==> config.mk <==
export PLATFORM = asap7
export DESIGN_NAME = rv32_bus_arbiter
export DESIGN_NICKNAME = d
export VERILOG_FILES = /design/src/rtl/rv32_bus_arb_pkg.sv /design/src/rtl/rv32_bus_watchdog.sv /design/src/rtl/rv32_bus_arbiter.sv
export SDC_FILE = /design/constraint.sdc
export NUM_CORES = 1
export LEC_CHECK = 0
export ABC_AREA = 1
export BUFFER_PORTS_ARGS = -buffer_cell BUFx4_ASAP7_75t_R
export CORE_ASPECT_RATIO = 2
export CORE_MARGIN = 2
export CORE_UTILIZATION = 30
export CORNER = TC
export DETAILED_ROUTE_END_ITERATION = 16
export PLACE_DENSITY = 0.66
export REMOVE_ABC_BUFFERS = 1
export SLEW_MARGIN = 15
export SYNTH_ARGS = -nofsm -noshare
export SYNTH_HDL_FRONTEND = slang
export SYNTH_SLANG_ARGS = --single-unit
==> constraint.sdc <==
# times in ps, capacitances in fF
create_clock -name clk -period 724 [get_ports clk]
set_input_delay 144.8 -clock clk [delete_from_list [all_inputs] [get_ports clk]]
set_output_delay 144.8 -clock clk [all_outputs]
set_load 0.5 [all_outputs]
==> src/rtl/rv32_bus_arb_pkg.sv <==
// Shared types for the RV32 instruction/data bus arbiter and its watchdog.
package rv32_bus_arb_pkg;

    typedef enum logic [1:0] {
        IDLE,
        BUSY_INSTR,
        BUSY_DATA
    } rv32_bus_arb_state_t;

    typedef enum logic {
        GRANT_INSTR,
        GRANT_DATA
    } rv32_bus_grant_t;

    // A disabled watchdog (timeout 0) still gets a 1-bit counter so the vector is never empty.
    function automatic int unsigned wd_cnt_width(input int unsigned timeout);
        return (timeout == 0) ? 1 : $clog2(timeout + 1);
    endfunction

endpackage

==> src/rtl/rv32_bus_watchdog.sv <==
// Saturating wait counter for a granted bus transfer; flags the final allowed wait cycle.
module rv32_bus_watchdog
    import rv32_bus_arb_pkg::*;
#(
    parameter int unsigned TIMEOUT = 255
) (
    input  logic clk,
    input  logic reset,
    input  logic clear,
    input  logic count,
    output logic expired
);

    localparam int unsigned CntW = wd_cnt_width(TIMEOUT);

    logic [CntW-1:0] cnt_q, cnt_d;

    always_comb begin
        cnt_d = cnt_q;
        if (clear) begin
            cnt_d = '0;
        end else if (count && (cnt_q != {CntW{1'b1}})) begin
            cnt_d = cnt_q + CntW'(1);
        end
    end

    always_ff @(posedge clk) begin
        if (reset) begin
            cnt_q <= '0;
        end else begin
            cnt_q <= cnt_d;
        end
    end

    assign expired = (TIMEOUT != 0) && (cnt_q == CntW'(TIMEOUT - 1));

endmodule

==> src/rtl/rv32_bus_arbiter.sv <==
// Arbitrates one memory bus between fetch (instr) and load/store (data) ports with a watchdog.
// Define RV32_BUS_ARB_ROUND_ROBIN_EN for round-robin tie-breaking; otherwise data wins ties.
module rv32_bus_arbiter
    import rv32_bus_arb_pkg::*;
#(
    parameter int unsigned TIMEOUT = 255
) (
    input  logic        clk,
    input  logic        reset,
    input  logic        instr_read_in,
    input  logic [31:0] instr_address_in,
    output logic        instr_ready_out,
    output logic        instr_fault_out,
    output logic [31:0] instr_read_value_out,
    input  logic        data_read_in,
    input  logic        data_write_in,
    input  logic [31:0] data_address_in,
    input  logic [3:0]  data_write_mask_in,
    input  logic [31:0] data_write_value_in,
    output logic        data_ready_out,
    output logic        data_fault_out,
    output logic [31:0] data_read_value_out,
    output logic        bus_read_out,
    output logic        bus_write_out,
    output logic [31:0] bus_address_out,
    output logic [3:0]  bus_write_mask_out,
    output logic [31:0] bus_write_value_out,
    input  logic [31:0] bus_read_value_in,
    input  logic        bus_ready_in
);

    rv32_bus_arb_state_t state_q, state_d;
    rv32_bus_grant_t     grant;
    rv32_bus_grant_t     tie_winner;
    logic                grant_valid;
    logic                done;
    logic                abort;
    logic                instr_req;
    logic                data_req;
    logic                wd_clear;
    logic                wd_count;
    logic                wd_expired;

    assign instr_req = instr_read_in;
    assign data_req  = data_read_in | data_write_in;

`ifdef RV32_BUS_ARB_ROUND_ROBIN_EN
    rv32_bus_grant_t last_grant_q, last_grant_d;

    always_comb begin
        last_grant_d = last_grant_q;
        if (done) begin
            last_grant_d = grant;
        end
        tie_winner = (last_grant_q == GRANT_INSTR) ? GRANT_DATA : GRANT_INSTR;
    end

    always_ff @(posedge clk) begin
        if (reset) begin
            last_grant_q <= GRANT_INSTR;
        end else begin
            last_grant_q <= last_grant_d;
        end
    end
`else
    assign tie_winner = GRANT_DATA;
`endif

    always_comb begin
        state_d     = state_q;
        grant       = GRANT_INSTR;
        grant_valid = 1'b0;
        done        = 1'b0;
        abort       = 1'b0;
        unique case (state_q)
            IDLE: begin
                if (instr_req || data_req) begin
                    grant_valid = 1'b1;
                    if (instr_req && data_req) begin
                        grant = tie_winner;
                    end else begin
                        grant = data_req ? GRANT_DATA : GRANT_INSTR;
                    end
                    if (bus_ready_in) begin
                        done = 1'b1;
                    end else begin
                        state_d = (grant == GRANT_DATA) ? BUSY_DATA : BUSY_INSTR;
                    end
                end
            end
            BUSY_INSTR, BUSY_DATA: begin
                grant_valid = 1'b1;
                grant       = (state_q == BUSY_DATA) ? GRANT_DATA : GRANT_INSTR;
                // A ready arriving on the expiry cycle completes normally.
                if (bus_ready_in) begin
                    done    = 1'b1;
                    state_d = IDLE;
                end else if (wd_expired) begin
                    done    = 1'b1;
                    abort   = 1'b1;
                    state_d = IDLE;
                end
            end
            default: state_d = IDLE;
        endcase
    end

    always_ff @(posedge clk) begin
        if (reset) begin
            state_q <= IDLE;
        end else begin
            state_q <= state_d;
        end
    end

    assign wd_clear = (state_q == IDLE) || done;
    assign wd_count = (state_q != IDLE);

    rv32_bus_watchdog #(
        .TIMEOUT (TIMEOUT)
    ) u_watchdog (
        .clk     (clk),
        .reset   (reset),
        .clear   (wd_clear),
        .count   (wd_count),
        .expired (wd_expired)
    );

    always_comb begin
        bus_read_out        = 1'b0;
        bus_write_out       = 1'b0;
        bus_address_out     = '0;
        bus_write_mask_out  = '0;
        bus_write_value_out = '0;
        instr_ready_out     = 1'b0;
        instr_fault_out     = 1'b0;
        data_ready_out      = 1'b0;
        data_fault_out      = 1'b0;
        if (grant_valid) begin
            if (grant == GRANT_DATA) begin
                bus_address_out     = data_address_in;
                bus_write_value_out = data_write_value_in;
                bus_read_out        = data_read_in & ~abort;
                bus_write_out       = data_write_in & ~abort;
                data_ready_out      = done;
                data_fault_out      = abort;
            end else begin
                bus_address_out = instr_address_in;
                bus_read_out    = instr_read_in & ~abort;
                instr_ready_out = done;
                instr_fault_out = abort;
            end
        end
        if (bus_write_out) begin
            bus_write_mask_out = data_write_mask_in;
        end
        if (reset) begin
            bus_read_out       = 1'b0;
            bus_write_out      = 1'b0;
            bus_write_mask_out = '0;
            instr_ready_out    = 1'b0;
            instr_fault_out    = 1'b0;
            data_ready_out     = 1'b0;
            data_fault_out     = 1'b0;
        end
        instr_read_value_out = instr_fault_out ? '0 : bus_read_value_in;
        data_read_value_out  = data_fault_out ? '0 : bus_read_value_in;
    end

endmodule

After elaboration in Yosys (flattened, before gate mapping)
Index checks and enable logic that the tools add are counted.
- register bits: 10
- input port bits: 138
- output and inout port bits: 138
- logic and storage cells: 72
- add/subtract/negate cells: 1
- equal/unequal tests: 7
- multiplexer cells: 48
- bitwise operators: 5
- reductions and logical operators: 9
- operators with widths (operator ; count):
    32-bit 2-to-1 mux ; 6
    1-bit 2-to-1 mux ; 31
    2-bit 2-to-1 mux ; 5
    8-bit by 1-bit adder with 8-bit output, second input constant ; 1
    8-bit == test, second input constant ; 1
    4-bit 2-to-1 mux ; 2
    8-bit != test, second input constant ; 1
    1-bit case mux with 2 select lines ; 3
    2-bit != test, second input constant ; 2
    2-bit case mux with 2 select lines ; 1
    2-bit OR reduction ; 2
    1-bit bitwise AND ; 3
    3-bit by 2-bit != test with 1-bit output, second input constant ; 1
    3-bit AND reduction ; 1
    2-bit by 1-bit == test with 1-bit output, second input constant ; 1
    2-bit == test, second input constant ; 1
    1-bit logical AND ; 2
    2-bit zero test ; 1
    1-bit logical OR ; 2
    2-bit nonzero test ; 1
    1-bit inverter ; 1
    1-bit bitwise OR ; 1

Logic depth before layout (Yosys ltp)
Gate-level depths: netlist of run 1.
- word-level depth: 11
- mapped depth: 9
- mapped depth without buffers: 7

By module
A second synthesis of run 1 with hierarchy kept.
- cells, all modules: 333
- area total of the unflattened synthesis: 33.286 sq um
- modules (own cells, without submodules) (module ; times used ; cells each ; area each (sq um) ; sequential area each (sq um)):
    rv32_bus_arbiter ; 1 ; 267 ; 25.530 ; 0.583
    rv32_bus_watchdog ; 1 ; 66 ; 7.757 ; 2.333

Least setup slack after synthesis of run 1
OpenSTA, ideal clock, no wires.
- kind: input -> output
- start point: in data_read_in
- end point: out data_read_value_out[10]
- arrival: 297.1 ps
- data required time: 579.2 ps
- path slack: 282.1 ps
- cell stages on the path: 7
- path buffers: 1
- path through: NOR2x2 -> AO21x2 -> NOR2x1 -> INVx1 -> NOR2x2 -> BUFx12f -> NOR2x2
- word-level cells in the longest chain between the ends: 11
- elaborated cells on any way between the ends: 15
- those cells by class: 12 x mux; 1 x bitwise; 2 x reduce/logical
- ends and longest elaborated chain (what ; RTL line ; RTL):
    start: declaration ; rv32_bus_arbiter.sv:15 ; input logic data_read_in,
    1-bit bitwise OR * ; rv32_bus_arbiter.sv:45 ; assign data_req = data_read_in | data_write_in;
    1-bit 2-to-1 mux or 1-bit logical AND (tied branches) ; rv32_bus_arbiter.sv:82, rv32_bus_arbiter.sv:79 ;
    1-bit 2-to-1 mux ; rv32_bus_arbiter.sv:79 ; if (instr_req && data_req) begin
    1-bit 2-to-1 mux ; rv32_bus_arbiter.sv:77 ; if (instr_req || data_req) begin
    1-bit 2-to-1 mux ; rv32_bus_arbiter.sv:75 ; unique case (state_q)
    1-bit 2-to-1 mux ; rv32_bus_arbiter.sv:77 ;
    1-bit case mux with 2 select lines ; rv32_bus_arbiter.sv:75 ;
    1-bit 2-to-1 mux ; rv32_bus_arbiter.sv:140 ; if (grant == GRANT_DATA) begin
    1-bit 2-to-1 mux * ; rv32_bus_arbiter.sv:139 ; if (grant_valid) begin
    1-bit 2-to-1 mux * ; rv32_bus_arbiter.sv:157 ; if (reset) begin
    32-bit 2-to-1 mux * ; rv32_bus_arbiter.sv:167 ; data_read_value_out = data_fault_out ? '0 : bus_read_value_in;
    end: declaration ; rv32_bus_arbiter.sv:22 ; output logic [31:0] data_read_value_out,
Every way passes the cells marked *; elsewhere a longest branch is shown, timed or not. The select of a mux whose other input is x is not followed.

Final worst setup path of run 1
- start point: in data_read_in
- end point: out data_read_value_out[27]
The elaborated chain is that of the path after synthesis.

==> results of run 1 <==
sequential cells by signal, summed over array words and instances, names as in the netlist:
register,count
state_q,2
u_watchdog.cnt_q,8
report_power, final:
| part | internal (mW) | total (mW) | switching (mW) |
|---|---|---|---|
| combinational | 0.170 | 0.302 | 0.132 |
| sequential | 0.0200 | 0.0228 | 0.00284 |
| clock | 0.00996 | 0.0162 | 0.00628 |
| total | 0.200 | 0.341 | 0.141 |
synth_stat cells, types with 4 or more instances:
library cell / n
DFFHQNx1_ASAP7_75t_R: 10
INVx1_ASAP7_75t_R: 78
OAI21x1_ASAP7_75t_R: 8
BUFx3_ASAP7_75t_R: 5
BUFx2_ASAP7_75t_R: 11
NOR2x2_ASAP7_75t_R: 36
AOI21x1_ASAP7_75t_R: 77
AND2x2_ASAP7_75t_R: 38
INVx2_ASAP7_75t_R: 5
AO21x1_ASAP7_75t_R: 4
NOR2x1_ASAP7_75t_R: 19
NAND2x2_ASAP7_75t_R: 5
AND4x1_ASAP7_75t_R: 4
OA21x2_ASAP7_75t_R: 33
NAND2x1_ASAP7_75t_R: 13
logic make-up (layout without fill, tap and decap cells):
| logic type | Yosys count | count (layout) |
|---|---|---|
| buffers and inverters | 108 | 368 |
| AO/OA/AOI/OAI | 123 | 123 |
| flip-flops | 10 | 10 |
| AND/OR/NAND/NOR | 122 | 122 |
| XOR/XNOR | 3 | 3 |
cell type report:
cell class	instances	area (µm²)
well taps	114	3.32
inverters	85	3.85
fillers	706	52.3
flip-flops and latches	10	2.92
repair buffers	279	28.6
clock buffers	4	0.423
multi-input cells	248	27.4
routing by layer:
layer | share of wire (%) | vias up | GRT usage (%)
M5 | 13 | 2 | 5.94
M2 | 27 | 1900 | 14.0
M1 | - | 1646 | -
M3 | 44 | 323 | 17.0
M7 | 0 | - | 0
M4 | 15 | 166 | 6.01
M6 | 0 | 0 | 0
worst min-delay path by stage:
| stage | end | cells after the start | slack (ps) |
|---|---|---|---|
| 2_1_floorplan | u_watchdog.cnt_q[7] | 1 | 53 |
| 3_3_place_gp | u_watchdog.cnt_q[7] | 1 | 54 |
| 3_5_place_dp | u_watchdog.cnt_q[7] | 1 | 55 |
| 4_1_cts | u_watchdog.cnt_q[7] | 1 | 55 |
| 5_1_grt | u_watchdog.cnt_q[7] | 1 | 57 |
| 6_report | u_watchdog.cnt_q[7] | 1 | 54 |
cell usage in the layout, fill, tap and decap left out, drive strengths merged:
master  synthesis  layout
AND3            3       3
AOI21          77      77
OA21           33      33
AND2           38      38
BUF            23     283
AND4            4       4
OR2             1       1
XOR2            3       3
OR3             2       2
AO21            5       5
INV            85      85
DFFHQN         10      10
OAI21           8       8
NOR3            1       1
NAND2          18      18
NOR2           55      55
through the flow:
stage	util, %	cell area [µm²]
after floorplan	-	34.2
after global placement	55.6	66.1
after detailed placement	55.6	66.1
after CTS	56.0	66.5
after global routing	56.0	66.5
final	56.0	66.5
==> run summary, run 1 <==
The flow ran to the end, and the final reports show no timing, DRC or antenna violations. The logs give 2 for the first-pass detailed-route iteration total and 0 for the overflow left after global routing. The cell count after synthesis came out at 366. The number of placed instances, taps included, is 736. Critical register-to-register path startpoint: u_watchdog.cnt_q[0].

The worst setup path is launched from a primary input. By instance count, the cell type seen most on the critical path is NOR2x2_ASAP7_75t_R. Sorting the synthesized cells by area gives the leading types as AOI21x1_ASAP7_75t_R (24%), NOR2x2_ASAP7_75t_R (14%), INVx1_ASAP7_75t_R (9.3%). For the count of pins on the block boundary, the log shows 276. Data on the critical path is required at its endpoint by 579 ps. After detailed routing, the M4 layer carries 265 µm of wire. The DRC marker count from the first detailed-route iteration was 99; the maximum count of clock buffers along a single path was 2.

The routed layout has 4037 vias. The count of maximum capacitance violations is 0, and the number of hold violations in the final report is 0. The clock edge transition at the registers on the reported setup and hold paths was 17 ps; the register bit total from synthesis was 10. The most used flip-flop cell after synthesis is DFFHQNx1_ASAP7_75t_R. The critical path contains buffers and inverters numbering 4 combined. For the final database, setup skew stands at 2.33 ps. In the detailed route, the total length drawn on M3 is 777 µm.

Tracing the worst setup path back leads to its startpoint at data_read_in. The worst reg-to-reg setup slack is 459 ps, and the actual transition at the worst max-transition pin is 195 ps. In this run the worst path has a maximum fanout of 22. VDD sags by at most 0.00186 V.

In the final layout, the share of cells above drive strength 1 is 65.0%. Summing every instance area after synthesis gives 36.8 µm². Counting cells, the worst reg-to-reg path comes to 6. Setup violations remaining at the end of the flow were counted as 0. The average size of a mapped cell is 0.100 µm².

Buffer type at the clock tree root: BUFx4_ASAP7_75t_R. The tools report the capturing element type of the critical path as a primary output. Post-CTS repair changed the size of 0 cells. Max-slew violation total from the final report: 0. The pre-CTS worst setup slack is 153 ps. Class of the tightest hold or removal check: flop to flop. The largest single stage delay on the critical path is 59 ps.

The critical path ends at data_read_value_out[27]. The logs give 2.50 mm for the wire length of the first global-routing pass and 8.69% for the global routing usage summed across all routing layers. After layout, the minimum clock period comes to 575 ps.

Remaining max-slew budget at the tightest pin: 39.2%. The type of the worst setup path was primary input to primary output. For this block, the routed nets add up to 1.75 mm of wire. After floorplanning, the core was divided into 57 placement rows. Hold repair after CTS inserted 0 buffers.

The beginning of the worst hold path is u_watchdog.cnt_q[7]. The number of clock sinks was 10. The distinct cell type count after synthesis is 25, and the static leakage power is 60.9 nW. Once the floorplan was initialized, standard cells occupied 30.9% of the core.

Summed over all instances, the cell type with the most area after synthesis is AOI21x1_ASAP7_75t_R. The detail-routed net length per standard cell is 2.37 µm. Setup repair after global routing left no endpoint under its margin. The number of global-route vias before repair was 4024; the part of the Yosys area used for sequential elements was 7.93%. The total area inside the core boundary comes to 119 µm². After detailed routing, the number of vias per cell comes to 5.46. The depth of the critical timing path with buffers and inverters included is 9, and the tightest hold margin is 54.5 ps. The worst path meets setup with 149 ps of slack. Once the clock tree was built, the setup fixing pass inserted 0 buffers.

Routability-driven placement finished with a final weighted congestion of 0.583. The main combinational cell family by area after synthesis is compound AO/OA/AOI/OAI gates. The top cell type's share of synthesized area is 24.4%, and the maximum level of the CTS H-tree is 1.

The number of clock buffers added by TritonCTS is 3. Summing the areas of all fa, ha and maj instances in the mapped netlist gives 0% of the synthesized area. The signal on the critical path passes through BUFx4 > NOR2x2 > AO21x2 > NOR2x1 > INVx1 > NOR2x2 > BUFx10 > NOR2x2 > BUFx4. The run gives 740 as the final cell count without fillers.

Summing the areas of all compound-gate instances in the mapped netlist gives 37.4% of the synthesized area. The total number of yosys warnings was 1. The synthesized netlist devotes 1.31% of its cell area to XOR and XNOR gates.

Count of antenna-violating nets left after detailed routing: 0. The number of diodes added for antenna fixing was 0. Of the total synthesized cell area, the portion taken by AND, OR, NAND and NOR gates is 35.9%. After routing, the total negative slack on setup checks comes to 0 ps.

The worst register-to-register path ends at u_watchdog.cnt_q[3]. The worst path arrival time is 430 ps, and the DRC violations left is 0. The die extent in y was 19.7 µm; the final critical-path share of the clock period was 79.4%. Of all flip-flops after synthesis, the portion carrying an async set or reset was 0%.

Timing would allow up to 1740 MHz. The later pin in the worst-skew pair is clocked with a latency of 49 ps. For the post-route total power, the log shows 0.341 mW. Entering global routing, the biggest net connects 43 pins. The dominant delay contributor by cell family on the critical path was buffers and inverters.

The cell at the slowest stage of the critical path is BUFx10_ASAP7_75t_R. The floorplan step set the die width to 11.8 µm. TritonCTS built the clock tree. For this run, the post-layout net count is 765. The power density over cell area is 5130 nW/µm². Die area: 232 µm². In the final routing, the length of wire on M2 measures 478 µm. The count of buffers added on input and output ports is 275. The HPWL after detailed placement is 1.62 mm.

The layout overhead on the synthesized area came out at 81.0%.
(Power assumes the default switching activity.)
==> inputs of run 2 (changes only) <==
Settings changed: PLACE_DENSITY 0.66 to 0.68.
Clock period 724 ps to 500 ps, I/O delays scaled along.
==> run 2 against run 1 <==
Compared with the run above: total power up 43%; sequential share of layout area barely moved; utilization grew 0.074 points.
==> run summary, run 2 (synthesized netlist as in run 1, its figures left out) <==
DRC marker count from the first detailed-route iteration: 109. Summed over all layers, the global routing overflow is 0. At the worst endpoint, the required time is 400 ps. The tools report the critical path startpoint category as a primary input. The share of total power dissipated in sequential elements is 6.8%.

The initialized floorplan defines 57 standard-cell rows. Leaving out fill and tap cells, the most frequent cell in the layout is BUFx4_ASAP7_75t_R. At the worst endpoint, the arrival time is 341 ps.

The total via count after detailed routing came out at 4157. The cell count of the worst hold path was 1; the first-pass detailed-route iteration total was 3. For the internal power consumption, the log shows 0.286 mW. For this design, the slowest cell found on the critical path is BUFx3_ASAP7_75t_R.

At the pin with the least slew margin, the transition time is 144 ps. The critical path goes through BUFx4 > NOR2x2 > NAND2x1 > AOI21x1 > BUFx3 > AOI21x1 > OA21x2 > BUFx4. The detail-routed net length per standard cell came out at 2.42 µm.

After detailed routing, the M4 layer carries 223 µm of wire. In the routed layout, each cell is associated on average with a via count of 5.62. Before CTS, the worst setup slack after placement is 63.5 ps. Timing would allow up to 2270 MHz. For the final database, setup skew stands at 1.45 ps.

Setup repair after global routing left no endpoint under its margin. The max-slew violation total from the final report is 0, and the logic depth of the worst register-to-register path is 6. Power comes to 0.489 mW. The tools report the share of power burned in the clock network as 3.7%.

The first global-routing pass estimated 2.56 mm of wire. The stage delay of the slowest cell on the critical path is 69 ps. The critical register-to-register path endpoint was u_watchdog.cnt_q[3]. The number of hold buffers added after CTS was 0.

In this run the clock root is driven by a BUFx4_ASAP7_75t_R. TritonCTS built the clock tree. Combinational logic is responsible for 89.5% of the overall power. After the flow finishes, the layout carries non-filler instances totaling 740. The top cell types in the final layout, fill and taps aside, are BUFx4_ASAP7_75t_R (278), INVx1_ASAP7_75t_R (78), AOI21x1_ASAP7_75t_R (77), AND2x2_ASAP7_75t_R (38), NOR2x2_ASAP7_75t_R (36). The die covers 232 µm². The largest registers in the layout are u_watchdog.cnt_q x8, state_q x2.

The total area inside the core boundary comes to 119 µm². The number of placed instances, taps included, is 737. The clock period minus worst slack works out to 441 ps.

The beginning of the worst hold path was u_watchdog.cnt_q[7]. Max-cap violations in this run came to 0. Of all nets on the critical path, the largest fanout is 32. The logs give 0 for the final setup violation count and 0.00372 V for the highest ir drop seen on vdd.

In this run the register-to-register setup slack is 235 ps. The HPWL after detailed placement is 1.63 mm. After detailed routing, the M3 layer carries 783 µm of wire. Most flop-heavy register: u_watchdog.cnt_q. The clock edge transition at the registers on the reported setup and hold paths is 14 ps.

The die is 11.8 µm wide. The path with the worst hold slack has its endpoint at u_watchdog.cnt_q[7]. The final critical-path share of the clock period was 88.3%; the largest net degree at the start of global routing was 101.

The min-delay analysis places its worst path in the category flop to flop. For the wire length on M2, the log shows 537 µm. The run gives 2 as the maximum count of clock buffers along a single path.

The run gives 0 as the number of hold violations in the final report. The number of clock sinks was 10; the switching power as a share of total power was 41.6%. For this design the ratio of total power to cell area is 7350 nW/µm².

The critical path in this run is classified as primary input to primary output. Number of global-route vias before repair: 4050. The logs give 56.6 ps for the tightest hold margin and 0.592 for the placer's final routability congestion estimate.

Once detail routing completed, the nets flagged for antenna violations numbered 0. The register with the most flip-flops in the layout has 8 of them. The worst setup path is captured at a primary output. The count of pins on the block boundary is 276, and the number of diodes added for antenna fixing is 0. The post-route netlist has 65.0% of its cells at a drive strength greater than 1. Post-cts resize count: 0.

The logs give 47 ps for the later-pin clock latency in the skew report and 30.9% for the initial core utilization. The final layout contains routed wiring with a total length of 1.79 mm. The remaining max-slew budget at the tightest pin was 55.0%; the summed negative setup slack over all endpoints was 0 ps. Buffers placed on the I/O ports in this run total 275. The flow ran to the end, and the final reports show no timing, DRC or antenna violations.

Global routing usage summed across all routing layers: 8.94%. The logs give 0.204 mW for the reported net switching power and 766 for the number of nets in the layout. After layout, the worst setup slack is 58.7 ps. Maximum level of the CTS H-tree: 1.

Summed over all cells, the static leakage comes to 61.3 nW. Compared with the post-synthesis result, the final layout area differs by 81.2%. The startpoint identified for the worst register-to-register timing path is u_watchdog.cnt_q[0]. The die extent in y is 19.7 µm. For the DRC violations left, the log shows 0.

For the TritonCTS buffer count, the log shows 3. For the total setup buffers inserted after CTS, the log shows 0.
-- run 2: worst max path at each step --
stage / start / end / cells past startpoint
global route: u_watchdog.cnt_q[0] / data_fault_out / 8
CTS: u_watchdog.cnt_q[0] / data_read_value_out[0] / 9
finish: data_write_in / bus_address_out[17] / 8
floorplan: data_read_in / instr_read_value_out[0] / 7
global placement: data_write_in / bus_address_out[18] / 8
detailed placement: data_write_in / bus_address_out[17] / 8
-- run 2: final cells by class --
type                       instances  area [µm²]
sequential                        10        2.92
tap                              114        3.32
multi-input combinational        248        27.4
timing repair buffer             280        28.8
fill                             711        52.2
clock buffer                       3       0.306
inverter                          85        3.85
-- run 2: layer usage --
metal  share of wire (%)  GRT usage, %  up-vias
M1                     -             -     1647
M2                    30          16.0     2014
M3                    44          16.9      318
M4                    12          4.78      178
M5                    14          6.61        0
M6                     0             0        0
M7                     0             0        -
-- run 2: worst max-delay path: cells and delay by family --
kind	cells	cell delay, ps
buffers and inverters	3	122
AO/OA/AOI/OAI	3	70
AND/OR/NAND/NOR	2	31
-- run 2: power by group through the flow --
stage	Combinational, mW	Sequential, mW	Clock (mW)
2_1_floorplan	0.252	0.0335	0
5_1_grt	0.459	0.0333	0.0197
3_3_place_gp	0.440	0.0338	0
4_1_cts	0.443	0.0331	0.0185
6_report	0.438	0.0331	0.0183
3_5_place_dp	0.443	0.0339	0
-- run 2: per-stage QoR --
step,util [%],cell area (µm²)
after floorplan,-,34.2
after detailed placement,55.8,66.3
after CTS,56.0,66.6
final,56.0,66.6
after global placement,55.8,66.3
after global routing,56.0,66.6
==> inputs of run 3 (changes only) <==
Settings changed: RECOVER_POWER set to 50.
==> run 3 against run 2 <==
Compared with the run above: total power decreased by 0.54%; non-clock buffer count unchanged; highest routed layer unchanged; critical path type is now flop to primary output; critical path depth unchanged; sequential cell count stayed put; sequential share of layout area hardly changed; critical endpoint is now data_read_value_out[3]; wire length down 0.17%; largest power group unchanged; fmax decreased by 3.0%; clock power about the same; count of clock-buffer cells in the layout unchanged; first-iteration DRC count is 6.4% higher; sequential power about the same.
==> run summary, run 3 (synthesized netlist as in run 1, its figures left out) <==
The logs give 1.63 mm for the placed wire-length estimate after detailed placement and 0 ps for the summed negative setup slack over all endpoints. The initial core utilization came out at 30.9%. Ranked by flip-flop count, first place goes to u_watchdog.cnt_q. The first-pass detailed-route iteration total came out at 2. Across the run, the number of max-cap violations was 0.

Count of antenna-violating nets left after detailed routing: 0. Of all nets on the critical path, the largest fanout is 25. The first global-routing pass estimated 2.56 mm of wire. The largest individual stage delay along the critical path comes from the cell DFFHQNx1_ASAP7_75t_R.

In this design, the largest share of critical-path delay is due to simple AND/OR/NAND/NOR gates. Setup violations remaining at the end of the flow were counted as 0. The detailed router finished its first iteration with 116 violations. The critical path runs through a total of 8 cells. The final cell utilization of the core is 55.7%. At the later pin of the worst-skew pair, clock insertion delay measures 47 ps.

The worst setup path is captured at a primary output. The sequential cells in the finished layout cover a total of 2.92 µm². In this run the vertical extent of the chip is 19.7 µm. Cells with a size suffix above 1 make up 63.6% of the layout. STA puts the critical path data arrival time at 355 ps. Dividing the detail-routed via count by the number of cells gives 5.64. The register with the most flip-flops in the layout has 8 of them. The standard cell area after detailed placement was 66.3 µm². Hold timing on the final database bottoms out at a slack of 56.6 ps. For the pin with the worst max-slew slack, the measured transition is 145 ps. Setup repair after global routing left no endpoint under its margin. For the max-slew violation total from the final report, the log shows 0. The clock period could shrink to 455 ps. The horizontal extent of the die works out to 11.8 µm.

The tree built by TritonCTS fans out to 10 sinks. After detailed routing, the average wire length per cell comes to 2.42 µm. The critical path contains buffers and inverters numbering 2 combined. After clock tree synthesis, the clock-pin slew on the worst setup and hold paths is 14 ps. The multi-input combinational cells in the finished layout cover a total of 27.0 µm². The cell count of the worst hold path came out at 1. The maximum level of the CTS H-tree was 1. The tools report the number of inserted filler cells in the final layout as 711. The die area was 232 µm². In this run, CTS created clock tree buffers numbering 3. Entering global routing, the biggest net connects 101 pins. For this run the aggregate overflow at the end of global routing stands at 0. Global routing consumed, over all layers together, 8.94% of the routing resources.

In this run the post-CTS setup repair buffer count came out at 0. The signal on the critical path passes through NOR2x1 > NAND2x2 > NOR2x1 > NAND2x2 > NOR2x1 > BUFx10 > NOR2x2 > BUFx4. The library cell used most frequently in the layout, excluding fill and tap cells, is BUFx4_ASAP7_75t_R.

The type of the worst setup path was flop to primary output. The most prevalent standard cell on the critical path is NOR2x1_ASAP7_75t_R. The layout overhead on the synthesized area is 80.1%, and the number of nets in the layout is 766. Between clock sinks in the finished design, the worst skew comes to 1.47 ps. The logs give 276 for the count of pins on the block boundary and 0.592 for the placer's final routability congestion estimate.

The class of the tightest hold or removal check was flop to flop. With fillers left out, the area of the finished cells amounts to 66.2 µm². The top achievable clock speed was 2200 MHz.

The run finished with clean final reports. In this run the deepest clock path goes through 2 buffers. TritonCTS built the clock tree. STA classifies the critical path startpoint as a flop. In the layout the commonest cells are BUFx4_ASAP7_75t_R (278), INVx1_ASAP7_75t_R (80), AOI21x1_ASAP7_75t_R (77), AND2x2_ASAP7_75t_R (38), OA21x2_ASAP7_75t_R (33). In the finished design, the share of the clock period the worst path needs comes to 91.0%.

Standard cell core area: 119 µm². After detailed routing, the number of remaining DRC violations is 0. For this design, the CTS-stage hold fixing added 0 buffers.

The logs give 57 for the number of rows created at floorplan and 0 for the number of hold violations in the final report. The static leakage power was 60.9 nW; the number of buffers added on ports was 275. The number of global-route vias before repair was 4050; the remaining max-slew budget at the tightest pin was 54.7%.

Dividing total power by cell area gives a power density of 7350 nW/µm². In the final layout, the registers with the most flip-flops are u_watchdog.cnt_q x8, state_q x2. In this run the clock root is driven by a BUFx4_ASAP7_75t_R. Across all layers, the routed design uses 4170 vias. Measured in cells, the most critical reg-to-reg path has a length of 6.

The largest single stage delay on the critical path is 66 ps. Number of diodes added for antenna fixing: 0. STA puts the critical path data required time at 400 ps.

For the post-cts resize count, the log shows 0. After detailed routing, the total wire length is 1.79 mm. Across the VDD grid, the largest voltage drop is 0.00372 V.
run 3: worst register-to-register path: stages (launching register included):
cell and delay, ps:
DFFHQNx1_ASAP7_75t_R 69, NOR2x1_ASAP7_75t_R 34, NAND2x1_ASAP7_75t_R 24, OAI21x1_ASAP7_75t_R 54, INVx1_ASAP7_75t_R 47, OR2x2_ASAP7_75t_R 37, AOI21x1_ASAP7_75t_R 11
run 3: power breakdown:
part           leakage, nW  switching (mW)  internal, mW
Combinational         58.3           0.190         0.245
Sequential            2.21         0.00369        0.0291
Clock                0.358         0.00757        0.0108
Total                 60.9           0.202         0.285
run 3: through the flow:
step / setup WS (ps) / std cells / power, mW
6_report: 45.0 / 740 / 0.487
5_1_grt: 26.0 / 740 / 0.510
4_1_cts: 62.7 / 740 / 0.495
3_5_place_dp: 63.5 / 737 / 0.477
3_3_place_gp: 67.4 / 737 / 0.473
2_1_floorplan: -25.9 / 343 / 0.286
run 3: path summary, 6_finish.rpt:
check                                end                 from  slack (ps)
setup / recovery  data_read_value_out[3]  u_watchdog.cnt_q[4]          45
hold / removal       u_watchdog.cnt_q[7]  u_watchdog.cnt_q[7]          57
setup reg to reg     u_watchdog.cnt_q[3]  u_watchdog.cnt_q[0]         211
hold reg to reg      u_watchdog.cnt_q[7]  u_watchdog.cnt_q[7]          57
run 3: layout make-up:
cell class                      count  share of cell area [%]
Tap cell                          114                    5.02
Multi-Input combinational cell    248                    40.9
Timing Repair Buffer              280                    43.5
Inverter                           85                    5.77
Sequential cell                    10                    4.41
Clock buffer                        3                   0.463
run 3: layer usage:
metal  wire (µm)  share of wire (%)  GRT usage, %
M6             0                  0             0
M5           248                 14          6.61
M7             0                  0             0
M3           781                 44          16.9
M2           537                 30          16.0
M4           223                 12          4.78
